$ cat src/rtl/pulse_gap_meter_pkg.sv
// Shared definitions for the pulse/gap meter: FSM state encoding and the
// default run-counter width (also intended for the upstream pattern generator).
package pulse_gap_meter_pkg;

  localparam int DEFAULT_CW = 8;

  typedef enum logic [1:0] {
    SYNC = 2'd0,
    ARM  = 2'd1,
    HIGH = 2'd2,
    LOW  = 2'd3
  } meter_state_e;

endpackage

$ cat src/rtl/pulse_gap_meter_run_counter.sv
// Saturating run-length counter: start loads 1, inc adds 1 until all-ones.
module run_counter
  import pulse_gap_meter_pkg::*;
#(
  parameter int CW = DEFAULT_CW
) (
  input  logic          clk,
  input  logic          reset,
  input  logic          start,
  input  logic          inc,
  output logic [CW-1:0] count,
  output logic          at_max
);

  localparam logic [CW-1:0] MAX_COUNT = '1;

  logic [CW-1:0] count_q;
  logic [CW-1:0] count_d;

  // start has priority so a new run always begins at 1, never wraps on overflow
  always_comb begin
    count_d = count_q;
    if (start) begin
      count_d = CW'(1);
    end else if (inc && (count_q != MAX_COUNT)) begin
      count_d = count_q + CW'(1);
    end
  end

  always_ff @(posedge clk) begin
    if (reset) begin
      count_q <= '0;
    end else begin
      count_q <= count_d;
    end
  end

  assign count  = count_q;
  assign at_max = (count_q == MAX_COUNT);

endmodule

$ cat src/rtl/pulse_gap_meter.sv
// Measures high-run (pulse) and low-run (gap) lengths of a serial PWM waveform
// and reports each complete period with a one-cycle valid strobe.
module pulse_gap_meter
  import pulse_gap_meter_pkg::*;
#(
  parameter int CW = DEFAULT_CW
) (
  input  logic          clk,
  input  logic          reset,
  input  logic          sig,
  output logic [CW-1:0] pulse_len,
  output logic [CW-1:0] gap_len,
  output logic          valid,
  output logic          sat,
  output logic          locked
);

  meter_state_e state_q, state_d;

  logic          h_start, h_inc, h_at_max;
  logic          l_start, l_inc, l_at_max;
  logic [CW-1:0] h_count, l_count;
  logic          report;
  logic          sat_new;

  logic [CW-1:0] pulse_len_q, pulse_len_d;
  logic [CW-1:0] gap_len_q, gap_len_d;
  logic          valid_q, valid_d;
  logic          sat_q, sat_d;
  logic          locked_q, locked_d;
  logic          have_prev_q, have_prev_d;

  run_counter #(.CW(CW)) u_high_cnt (
    .clk    (clk),
    .reset  (reset),
    .start  (h_start),
    .inc    (h_inc),
    .count  (h_count),
    .at_max (h_at_max)
  );

  run_counter #(.CW(CW)) u_low_cnt (
    .clk    (clk),
    .reset  (reset),
    .start  (l_start),
    .inc    (l_inc),
    .count  (l_count),
    .at_max (l_at_max)
  );

  // SYNC discards any high run already in progress; a report only fires on the
  // rising sample that ends a low run, and that same sample starts the next pulse.
  always_comb begin
    state_d = state_q;
    h_start = 1'b0;
    h_inc   = 1'b0;
    l_start = 1'b0;
    l_inc   = 1'b0;
    report  = 1'b0;
    unique case (state_q)
      SYNC: begin
        if (!sig) state_d = ARM;
      end
      ARM: begin
        if (sig) begin
          state_d = HIGH;
          h_start = 1'b1;
        end
      end
      HIGH: begin
        if (sig) begin
          h_inc = 1'b1;
        end else begin
          state_d = LOW;
          l_start = 1'b1;
        end
      end
      LOW: begin
        if (!sig) begin
          l_inc = 1'b1;
        end else begin
          state_d = HIGH;
          h_start = 1'b1;
          report  = 1'b1;
        end
      end
      default: state_d = SYNC;
    endcase
  end

  always_comb begin
    sat_new     = h_at_max | l_at_max;
    pulse_len_d = pulse_len_q;
    gap_len_d   = gap_len_q;
    valid_d     = 1'b0;
    sat_d       = sat_q;
    locked_d    = locked_q;
    have_prev_d = have_prev_q;
    if (report) begin
      pulse_len_d = h_count;
      gap_len_d   = l_count;
      valid_d     = 1'b1;
      sat_d       = sat_new;
      locked_d    = ~sat_new & (h_count == pulse_len_q) &
                    (l_count == gap_len_q) & have_prev_q;
      have_prev_d = 1'b1;
    end
  end

  always_ff @(posedge clk) begin
    if (reset) begin
      state_q     <= SYNC;
      pulse_len_q <= '0;
      gap_len_q   <= '0;
      valid_q     <= 1'b0;
      sat_q       <= 1'b0;
      locked_q    <= 1'b0;
      have_prev_q <= 1'b0;
    end else begin
      state_q     <= state_d;
      pulse_len_q <= pulse_len_d;
      gap_len_q   <= gap_len_d;
      valid_q     <= valid_d;
      sat_q       <= sat_d;
      locked_q    <= locked_d;
      have_prev_q <= have_prev_d;
    end
  end

  assign pulse_len = pulse_len_q;
  assign gap_len   = gap_len_q;
  assign valid     = valid_q;
  assign sat       = sat_q;
  assign locked    = locked_q;

endmodule

$ cat config.mk
export PLATFORM = asap7
export DESIGN_NAME = pulse_gap_meter
export DESIGN_NICKNAME = d
export VERILOG_FILES = /design/src/rtl/pulse_gap_meter_pkg.sv /design/src/rtl/pulse_gap_meter_run_counter.sv /design/src/rtl/pulse_gap_meter.sv
export SDC_FILE = /design/constraint.sdc
export NUM_CORES = 1
export LEC_CHECK = 0
export ABC_AREA = 1
export ABC_CLOCK_PERIOD_IN_PS = 280
export BUFFER_PORTS_ARGS = -buffer_cell BUFx2_ASAP7_75t_R
export CAP_MARGIN = 20
export CORE_AREA = 3 3 10.5 10.7
export CORNER = TC
export CTS_BUF_LIST = BUFx8_ASAP7_75t_R
export CTS_CLUSTER_DIAMETER = 8
export DETAILED_ROUTE_END_ITERATION = 8
export DIE_AREA = 0 0 13.5 13.7
export GPL_TIMING_DRIVEN = 0
export PLACE_DENSITY = 0.75
export SETUP_SLACK_MARGIN = 50.0
export SLEW_MARGIN = 20
export SYNTH_ARGS = -nofsm -noshare
export SYNTH_HDL_FRONTEND = slang
export SYNTH_SLANG_ARGS = --single-unit
$ cat constraint.sdc
# times in ps, capacitances in fF
create_clock -name clk -period 280 [get_ports clk]
set_input_delay 14 -clock clk [delete_from_list [all_inputs] [get_ports clk]]
set_output_delay 14 -clock clk [all_outputs]
set_load 5 [all_outputs]
==> flow_summary.yaml, run 1 <==
worst_hold_path:
  min_path_cells: 4
  min_to: "state_q[0]$_SDFFE_PP0P_"
  hp-start: "sig"
  hold_path_class: "primary input to flop"
place:
  dp_hpwl_um: 416
  globalplace.congestion: 0.501
  place_worst_setup_slack_ps: 26.3
  port-buffer-count: 21
synthesis:
  synth_compound_area_frac: 0.223
  syn_area_um2: 29.3
  synth_area_leaders: "DFFHQNx1 38%, NAND2x1 11%, OA21x2 10%, NOR2x1 6.9%, INVx1 6.3%"
  synthDominantCellAreaShare: 0.378
  ys_ff_latch: 38
  synthCells: 240
  synth_fp_nets: 243
  synth_cell_types: 25
  synth_area_per_cell_um2: 0.122
  synth_comb_area_leader: "simple AND/OR/NAND/NOR gates"
  synth_adder_area_share: 0
  synthXorXnorAreaFrac: 0.0443
  ys.warnings.count: 1
  seq_area_frac_synth: 0.378
  synthSimpleGateAreaFrac: 0.268
  yosysTopAreaCell: "DFFHQNx1"
outcome:
  status: "completed"
timing:
  final-setup-viol-count: 0
  worst_pin_slew_ps: 60.3
  fin_ws_ps: 56.4
  grt_setup_unrepaired: "no"
  fin_setup_tns_ps: 0
  drv_slew: 0
  timing.final.crit_share: 0.799
  fin_skew_ps: 1.96
  max_slew_margin: 0.812
  fin_crit_ps: 224
  hold_viol_final: 0
  fmax_mhz: 4470
critical_path:
  regToRegSetupSlack_ps: 56
  worst-path-buf-inv: 0
  critPathMaxStageDelay_ps: 66
  crit_arrival_ps: 260
  crit_slowest_cell: "DFFHQNx1"
  rr_endpoint: "u_high_cnt.count[6]$_SDFFE_PP0P_"
  cp-end-kind: "flop"
  reg2reg_depth: 7
  worstSetupPathType: "flop to flop"
  r2r_start: "u_high_cnt.count[0]$_SDFFE_PP0P_"
  worstSetupStartpointType: "flop"
  cp_top_family: "simple AND/OR/NAND/NOR gates"
  path_max_fanout: 8
  path_cells: "NOR2x2, NAND2x2, NOR2x1, NOR2x2, NAND2x1, NAND2x1, AND3x1"
  required_ps: 317
flow_run:
  drv_cap: 0
global_routing:
  grt_overflow: 0
  grt_pass1_wl_um: 865
  grt_max_degree: 12
  grt_usage: 0.0362
  grt_pass1_vias: 1809
floorplanning:
  design.core.area_um2: 54.3
  io_pins: 22
  die-area_um2: 185
  rows: 27
  dieHeight_um: 13.7
  die_w_um: 13.5
  start_util: 0.540
power:
  p_per_area_mw_per_mm2: 8860
  peakVddDrop_uv: 3270
  p_leak_nw: 38.1
  power_uw: 321
routing:
  routed_via_density: 5.75
  drc_errors: 0
  num_vias: 2023
  ant_nets: 0
  wl_um: 565
  wl_per_cell_um: 1.61
  drt_iter0_drc: 24
  drt-pass1-iter-count: 2
clocking:
  root_buffer: "BUFx8"
  clk_latency_ps: 47
  cts_tree: "built"
  cts_buffer_depth: 2
  clk_pin_slew_ps: 15
  htree_num_levels: 2
  cts_sinks: 38
  numCtsBuffers: 5
cells_and_area:
  utilization: 0.668
  area_growth_pct: 23.8
  antenna_cells: 0
  nNetsFinal: 300
  drive_gt1_frac: 0.379
report_power, final:
| group | total (mW) | internal (mW) | leakage (nW) | switching [mW] |
|---|---|---|---|---|
| Combinational | 0.0273 | 0.0123 | 28.2 | 0.0150 |
| Clock | 0.128 | 0.0742 | 1.51 | 0.0537 |
| Sequential | 0.166 | 0.164 | 8.34 | 0.00188 |
worst reg2reg max path, stage delays in order, from the launching register on:
cell	delay, ps
DFFHQNx1	66
NOR2x2	24
NAND2x2	23
NOR2x1	19
NOR2x2	26
NAND2x1	18
NAND2x1	12
AND3x1	25
logic make-up after synthesis:
kind of cell,count (synthesis)
AO/OA/AOI/OAI,60
buffers and inverters,50
flip-flops,38
AND/OR/NAND/NOR,84
XOR/XNOR,8
worst max-delay path by stage:
stage	from	to	slack, ps	cells after the start
3_3_place_gp	u_high_cnt.count[1]$_SDFFE_PP0P_	u_high_cnt.count[6]$_SDFFE_PP0P_	29	7
4_1_cts	u_low_cnt.count[1]$_SDFFE_PP0P_	u_low_cnt.count[6]$_SDFFE_PP0P_	51	8
5_1_grt	u_high_cnt.count[0]$_SDFFE_PP0P_	u_high_cnt.count[6]$_SDFFE_PP0P_	48	7
6_report	u_high_cnt.count[0]$_SDFFE_PP0P_	u_high_cnt.count[6]$_SDFFE_PP0P_	56	7
3_5_place_dp	u_high_cnt.count[1]$_SDFFE_PP0P_	u_high_cnt.count[3]$_SDFFE_PP0P_	26	7
2_1_floorplan	u_low_cnt.count[0]$_SDFFE_PP0P_	u_low_cnt.count[7]$_SDFFE_PP0P_	44	7
sequential cells by signal (all words and copies together) (netlist names):
| signal | cells |
|---|---|
| pulse_len | 8 |
| state_q | 2 |
| u_high_cnt.count | 8 |
| sat | 1 |
| gap_len | 8 |
| have_prev_q | 1 |
| u_low_cnt.count | 8 |
| valid | 1 |
| locked | 1 |
cell type report:
| type | instances | area [um^2] |
|---|---|---|
| fill | 291 | 18.0 |
| multi-input combinational | 152 | 15.8 |
| sequential | 38 | 11.1 |
| timing repair buffer | 50 | 4.04 |
| inverter | 43 | 1.92 |
| tap | 54 | 1.57 |
| clock buffer | 6 | 1.05 |
| buffer | 7 | 0.700 |
| clock inverter | 2 | 0.102 |
synth_stat cells:
master,count
INVx1,42
DFFHQNx1,38
NAND2x1,38
OA21x2,29
NOR2x1,23
AO21x1,12
AOI21x1,11
AND3x1,7
XOR2x2,7
BUFx2,5
OAI22x1,4
OR3x1,4
AND2x2,3
NOR2x2,3
AOI221x1,2
NAND2x2,2
NOR3x1,2
AND2x4,1
AOI22x1,1
BUFx4f,1
BUFx6f,1
INVx3,1
OAI21x1,1
OR4x1,1
XOR2x1,1
repair_timing:
action / 4_1_cts / 5_1_grt
pin swaps: 5 / 4
setup buffers: 15 / 12
gates resized for setup: 4 / 3
hold buffers: 2 / 0
setup endpoints to repair: 21 / 20
hold endpoints to repair: 1 / 0
cell usage in the layout (no fill, tap or decap):
master	netlist	routed
NAND2x2	2	3
AND2x2	3	3
BUFx2	5	25
INVx2	0	2
AOI22x1	1	1
DFFHQNx1	38	38
XOR2x2	7	7
AOI21x1	11	11
NOR2x2	3	4
OR3x1	4	4
INVx1	42	42
INVx3	1	1
OA21x2	29	29
AND3x1	7	7
BUFx8	0	6
AO21x1	12	12
NAND2x1	38	37
AND2x4	1	1
BUFx3	0	30
XOR2x1	1	1
AOI221x1	2	2
OAI21x1	1	1
NOR2x1	23	22
NOR3x1	2	2
OAI22x1	4	4
BUFx6f	1	2
OR4x1	1	1
per-layer routing:
layer / up-vias / global-route usage / wire length [um]
M1: 865 / - / -
M2: 1064 / 0.0820 / 231
M3: 78 / 0.0683 / 265
M4: 16 / 0.0170 / 57
M5: 0 / 0.00807 / 11
M6: 0 / 0 / 0
M7: - / 0 / 0
metrics by stage:
stage                     instances  instance area, um^2  hold WS [ps]
final                           352                 36.3          15.0
after detailed placement        315                 32.4          35.3
after floorplan                 240                 29.3          11.4
after CTS                       340                 35.2          14.1
after global routing            352                 36.3          14.9
after global placement          315                 32.4          34.6
Power figures use the tool's default switching activity.
==> run 2: changes to the inputs <==
--- a/config.mk
+++ b/config.mk
@@ -6,7 +6,7 @@
 export NUM_CORES = 1
 export LEC_CHECK = 0
 export ABC_AREA = 1
-export ABC_CLOCK_PERIOD_IN_PS = 280
+export ABC_CLOCK_PERIOD_IN_PS = 180
 export BUFFER_PORTS_ARGS = -buffer_cell BUFx2_ASAP7_75t_R
 export CAP_MARGIN = 20
 export CORE_AREA = 3 3 10.5 10.7
@@ -16,7 +16,7 @@
 export DETAILED_ROUTE_END_ITERATION = 8
 export DIE_AREA = 0 0 13.5 13.7
 export GPL_TIMING_DRIVEN = 0
-export PLACE_DENSITY = 0.75
+export PLACE_DENSITY = 0.78
 export SETUP_SLACK_MARGIN = 50.0
 export SLEW_MARGIN = 20
 export SYNTH_ARGS = -nofsm -noshare
==> constraint.sdc (replaced) <==
# times in ps, capacitances in fF
create_clock -name clk -period 180 [get_ports clk]
set_input_delay 9 -clock clk [delete_from_list [all_inputs] [get_ports clk]]
set_output_delay 9 -clock clk [all_outputs]
set_load 5 [all_outputs]
==> run 2 against run 1 <==
Compared with the run above:
- the flow now finishes with violations (setup timing)
- die area is the same
- worst setup slack lost 100 ps
- flip-flop and latch count is the same
- fmax shrank 1.2%
- design area grew 9.9%
- routed wire length grew 9.6%
- critical path type unchanged
- largest power group unchanged
==> flow_summary.yaml, run 2 (same netlist as run 1, synthesis figures left out) <==
timing:
  fin_skew_ps: 3.71
  drv_slew: 0
  fmax_mhz: 4420
  worst_pin_slew_ps: 66.4
  max_slew_margin: 0.793
  grt_setup_unrepaired: "yes"
  final-setup-viol-count: 36
  hold_viol_final: 0
  fin_crit_ps: 226
  fin_hold_ws_ps: 1.82
  fin_ws_ps: -46.3
  timing.final.crit_share: 1.26
  fin_setup_tns_ps: -1001
routing:
  drt-pass1-iter-count: 2
  wl_m3_um: 313
  wl_per_cell_um: 1.67
  drt_iter0_drc: 25
  drc_errors: 0
  wl_um: 619
  routed_via_density: 5.93
  num_vias: 2193
  routed-wl-m4_um: 59
  m2_length_um: 236
  ant_nets: 0
outcome:
  status: "complete, but fails checks"
  violations: "setup timing"
power:
  p_per_area_mw_per_mm2: 12500
  peakVddDrop_uv: 5450
  p_leak_nw: 48.0
  power_uw: 497
cells_and_area:
  drive_gt1_frac: 0.484
  layout_commonest_cell: "BUFx3"
  n_fill_cell: 260
  antenna_cells: 0
  area_growth_pct: 36.1
  utilization: 0.734
  layout_common_cells: "45 x BUFx3, 38 x DFFHQNx1, 34 x NAND2x1"
  nNetsFinal: 318
floorplanning:
  io_pins: 22
  die-area_um2: 185
  start_util: 0.540
  die_w_um: 13.5
  rows: 27
  dieHeight_um: 13.7
  design.core.area_um2: 54.3
place:
  port-buffer-count: 21
  globalplace.congestion: 0.500
  dp_hpwl_um: 422
global_routing:
  grt_overflow: 0
  grt_max_degree: 13
  grt_usage: 0.0390
  grt_pass1_wl_um: 939
  grt_pass1_vias: 1957
clocking:
  clk_pin_slew_ps: 15
  cts_buffer_depth: 2
  clk_latency_ps: 49
  htree_num_levels: 2
  root_buffer: "BUFx8"
  cts_sinks: 38
  cts_tree: "built"
  numCtsBuffers: 5
critical_path:
  crit_arrival_ps: 262
  worstSetupStartpointType: "flop"
  path_max_fanout: 7
  worstSetupPathType: "flop to flop"
  cp-end-kind: "flop"
  required_ps: 216
flow_run:
  drv_cap: 0
worst_hold_path:
  hold_path_class: "primary input to flop"
-- run 2: cell count changes in the layout (fill, tap and decap cells not counted) --
cell     change
NOR2x1       -3
NOR2x2       +3
NAND2x1      -3
BUFx2       -19
INVx2       +14
BUFx8        -1
BUFx6f      +20
NAND2x2      +3
INVx1       -16
BUFx3       +15
INVx3        +2
BUFx4f       +2
INVx4        +1
-- run 2: layer usage --
layer / share of wire / track usage / vias to the layer above
M3: 0.51 / 0.0818 / 102
M2: 0.38 / 0.0836 / 1173
M6: 0 / 0 / 0
M1: - / - / 901
M7: 0 / 0 / -
M4: 0.095 / 0.0151 / 17
M5: 0.016 / 0.00637 / 0
-- run 2: repair_timing --
action                     4_1_cts  5_1_grt
setup buffers                   29       14
gates cloned                     1        1
hold endpoints to repair         1        0
resized for setup               51       16
hold buffers                     2        0
setup endpoints to repair       56       56
pin swaps                       17       18
-- run 2: cell type report --
cell class	instances	area, um^2	area share
Tap cell	54	1.57	0.0395
Buffer	7	0.875	0.0219
Clock buffer	5	0.875	0.0219
Multi-Input combinational cell	152	16.2	0.405
Timing Repair Buffer	68	6.94	0.174
Clock inverter	3	0.190	0.00475
Sequential cell	38	11.1	0.278
Inverter	43	2.19	0.0548
-- run 2: critical path, cell delays in order (launching register included) --
cell and delay (ps):
DFFHQNx1 66, NOR2x1 23, NAND2x1 18, INVx1 15, AOI21x1 22, BUFx6f 25
AO21x1 19, AND3x1 24
-- run 2: worst paths after layout --
kind / endpoint / start / slack [ps] / cells past startpoint
max: u_low_cnt.count[2]$_SDFFE_PP0P_ / u_low_cnt.count[4]$_SDFFE_PP0P_ / -46 / 7
min: u_low_cnt.count[0]$_SDFFE_PP0P_ / sig / 2 / 3
max reg2reg: u_low_cnt.count[2]$_SDFFE_PP0P_ / u_low_cnt.count[4]$_SDFFE_PP0P_ / -46 / 7
min reg2reg: have_prev_q$_SDFFE_PP0P_ / have_prev_q$_SDFFE_PP0P_ / 54 / 1
-- run 2: metrics by stage --
stage	setup slack (ps)	area (um^2)	cells
global placement	-69.0	32.8	315
finish	-46.3	39.9	370
CTS	-46.4	38.0	355
detailed placement	-71.7	32.8	315
floorplan	-55.4	29.7	240
global route	-51.5	39.9	370
-- run 2: report_power, final --
group          switching (mW)  total [mW]  internal (mW)
clock                  0.0906       0.190         0.0997
combinational          0.0260      0.0492         0.0232
sequential            0.00281       0.258          0.255
==> run 3: changes to the inputs <==
--- a/config.mk
+++ b/config.mk
@@ -7,7 +7,7 @@
 export LEC_CHECK = 0
 export ABC_AREA = 1
 export ABC_CLOCK_PERIOD_IN_PS = 180
-export BUFFER_PORTS_ARGS = -buffer_cell BUFx2_ASAP7_75t_R
+export BUFFER_PORTS_ARGS = -buffer_cell BUFx4_ASAP7_75t_R
 export CAP_MARGIN = 20
 export CORE_AREA = 3 3 10.5 10.7
 export CORNER = TC
==> run 3 against run 2 <==
Compared with the run above:
- the run still ends with setup timing unresolved
- clock-buffer cell count increased by 1
- clock skew decreased by 1.3 ps
- combinational power about the same
==> flow_summary.yaml, run 3 (same netlist as run 1, synthesis figures left out) <==
routing:
  top_layer: "M5"
  num_vias: 2171
  drt_iter0_drc: 20
  drc_errors: 0
  wl_um: 619
  routed_via_density: 5.85
  drt-pass1-iter-count: 4
  routed-wl-m4_um: 63
  wl_per_cell_um: 1.67
  ant_nets: 0
  m2_length_um: 230
  wl_m3_um: 306
timing:
  final-setup-viol-count: 35
  fin_ws_ps: -40.4
  max_slew_margin: 0.796
  hold_viol_final: 0
  timing.final.crit_share: 1.22
  fmax_mhz: 4540
  fin_crit_ps: 220
  fin_hold_ws_ps: 5.34
  fin_skew_ps: 2.44
  worst_pin_slew_ps: 65.4
  grt_setup_unrepaired: "yes"
  drv_slew: 0
critical_path:
  critPathMaxStageDelay_ps: 54
  worstSetupPathType: "flop to flop"
  worst-path-buf-inv: 3
  cp_top_family: "buffers and inverters"
  critical_path.startpoint: "u_low_cnt.count[1]$_SDFFE_PP0P_"
  path_max_fanout: 5
  worstSetupStartpointType: "flop"
  cp-end-kind: "flop"
  crit_slowest_cell: "DFFHQNx1"
  crit_arrival_ps: 256
  required_ps: 216
  path_cells: "BUFx6f, NOR2x2, NAND2x2, INVx3, AOI21x1, BUFx3, AO21x1, AND3x1"
  r2r_start: "u_low_cnt.count[1]$_SDFFE_PP0P_"
global_routing:
  grt_overflow: 0
  grt_pass1_vias: 2015
  grt_usage: 0.0405
  grt_pass1_wl_um: 966
  grt_max_degree: 13
place:
  dp_hpwl_um: 422
  dpl_cell_area_um2: 33.4
  globalplace.congestion: 0.500
  port-buffer-count: 21
  dp.cells: 315
power:
  p_leak_nw: 48.8
  p_per_area_mw_per_mm2: 12800
  peakVddDrop_uv: 3330
clocking:
  clk_latency_ps: 48
  clk_pin_slew_ps: 16
  cts_buffer_depth: 2
  htree_num_levels: 2
  numCtsBuffers: 5
  cts_tree: "built"
  root_buffer: "BUFx8"
  cts_sinks: 38
floorplanning:
  start_util: 0.540
  dieHeight_um: 13.7
  die_w_um: 13.5
  design.core.area_um2: 54.3
  io_pins: 22
  die-area_um2: 185
  rows: 27
cells_and_area:
  area_growth_pct: 36.9
  antenna_cells: 0
  layout_commonest_cell: "BUFx3"
  layout_common_cells: "42 x BUFx3, 38 x DFFHQNx1, 36 x NAND2x1"
  drive_gt1_frac: 0.486
  fin_area_um2: 40.1
  nNetsFinal: 319
  fin_cells: 371
  utilization: 0.739
flow_run:
  drv_cap: 0
worst_hold_path:
  hold_path_class: "primary input to flop"
  hp-start: "sig"
outcome:
  status: "complete, but fails checks"
  violations: "setup timing"
-- run 3: cell count changes in the layout (fill, tap and decap cells not counted), sizes merged --
cell / previous run / this run
BUF: 80 / 82
INV: 46 / 45
-- run 3: metrics by stage --
stage          setup slack (ps)  power (mW)  TNS, ps
6_report                  -40.4       0.515     -834
2_1_floorplan             -55.4       0.300     -908
3_3_place_gp              -69.0       0.308    -1349
4_1_cts                   -37.6       0.516     -783
5_1_grt                   -44.7       0.528    -1021
3_5_place_dp              -72.7       0.308    -1397
-- run 3: cell type report --
type | count | area [um^2]
timing repair buffer | 69 | 7.22
multi-input combinational | 152 | 16.0
tap | 54 | 1.57
inverter | 43 | 2.20
sequential | 38 | 11.1
clock buffer | 6 | 1.05
fill | 256 | 14.2
clock inverter | 2 | 0.146
buffer | 7 | 0.875
-- run 3: final timing paths --
path | endpoint | slack (ps) | depth (start not counted)
worst max-delay path | u_low_cnt.count[2]$_SDFFE_PP0P_ | -40 | 8
worst min-delay path | u_low_cnt.count[0]$_SDFFE_PP0P_ | 5 | 3
worst max register to register | u_low_cnt.count[2]$_SDFFE_PP0P_ | -40 | 8
worst min register to register | have_prev_q$_SDFFE_PP0P_ | 54 | 1
-- run 3: worst reg2reg max path, stage by stage (launching register included) --
cell	delay (ps)
DFFHQNx1	54
BUFx6f	20
NOR2x2	13
NAND2x2	16
INVx3	10
AOI21x1	25
BUFx3	27
AO21x1	19
AND3x1	25
-- run 3: timing repair --
action / in CTS / in global routing
setup buffers: 36 / 8
setup endpoints to repair: 56 / 56
hold buffers: 2 / 0
gates resized for setup: 56 / 3
endpoints found under the hold margin: 1 / 0
pin swaps: 28 / 17
gates cloned: 2 / 0
-- run 3: power breakdown --
group / leakage, nW / switching [mW] / internal (mW)
sequential: 8.34 / 0.00316 / 0.255
combinational: 38.9 / 0.0253 / 0.0237
clock: 1.59 / 0.0907 / 0.117
total: 48.8 / 0.119 / 0.396
-- run 3: layer usage --
| metal | vias up | global-route usage |
|---|---|---|
| M7 | - | 0 |
| M6 | 0 | 0 |
| M5 | 0 | 0.0134 |
| M4 | 19 | 0.0187 |
| M3 | 109 | 0.0829 |
| M2 | 1140 | 0.0805 |
| M1 | 903 | - |
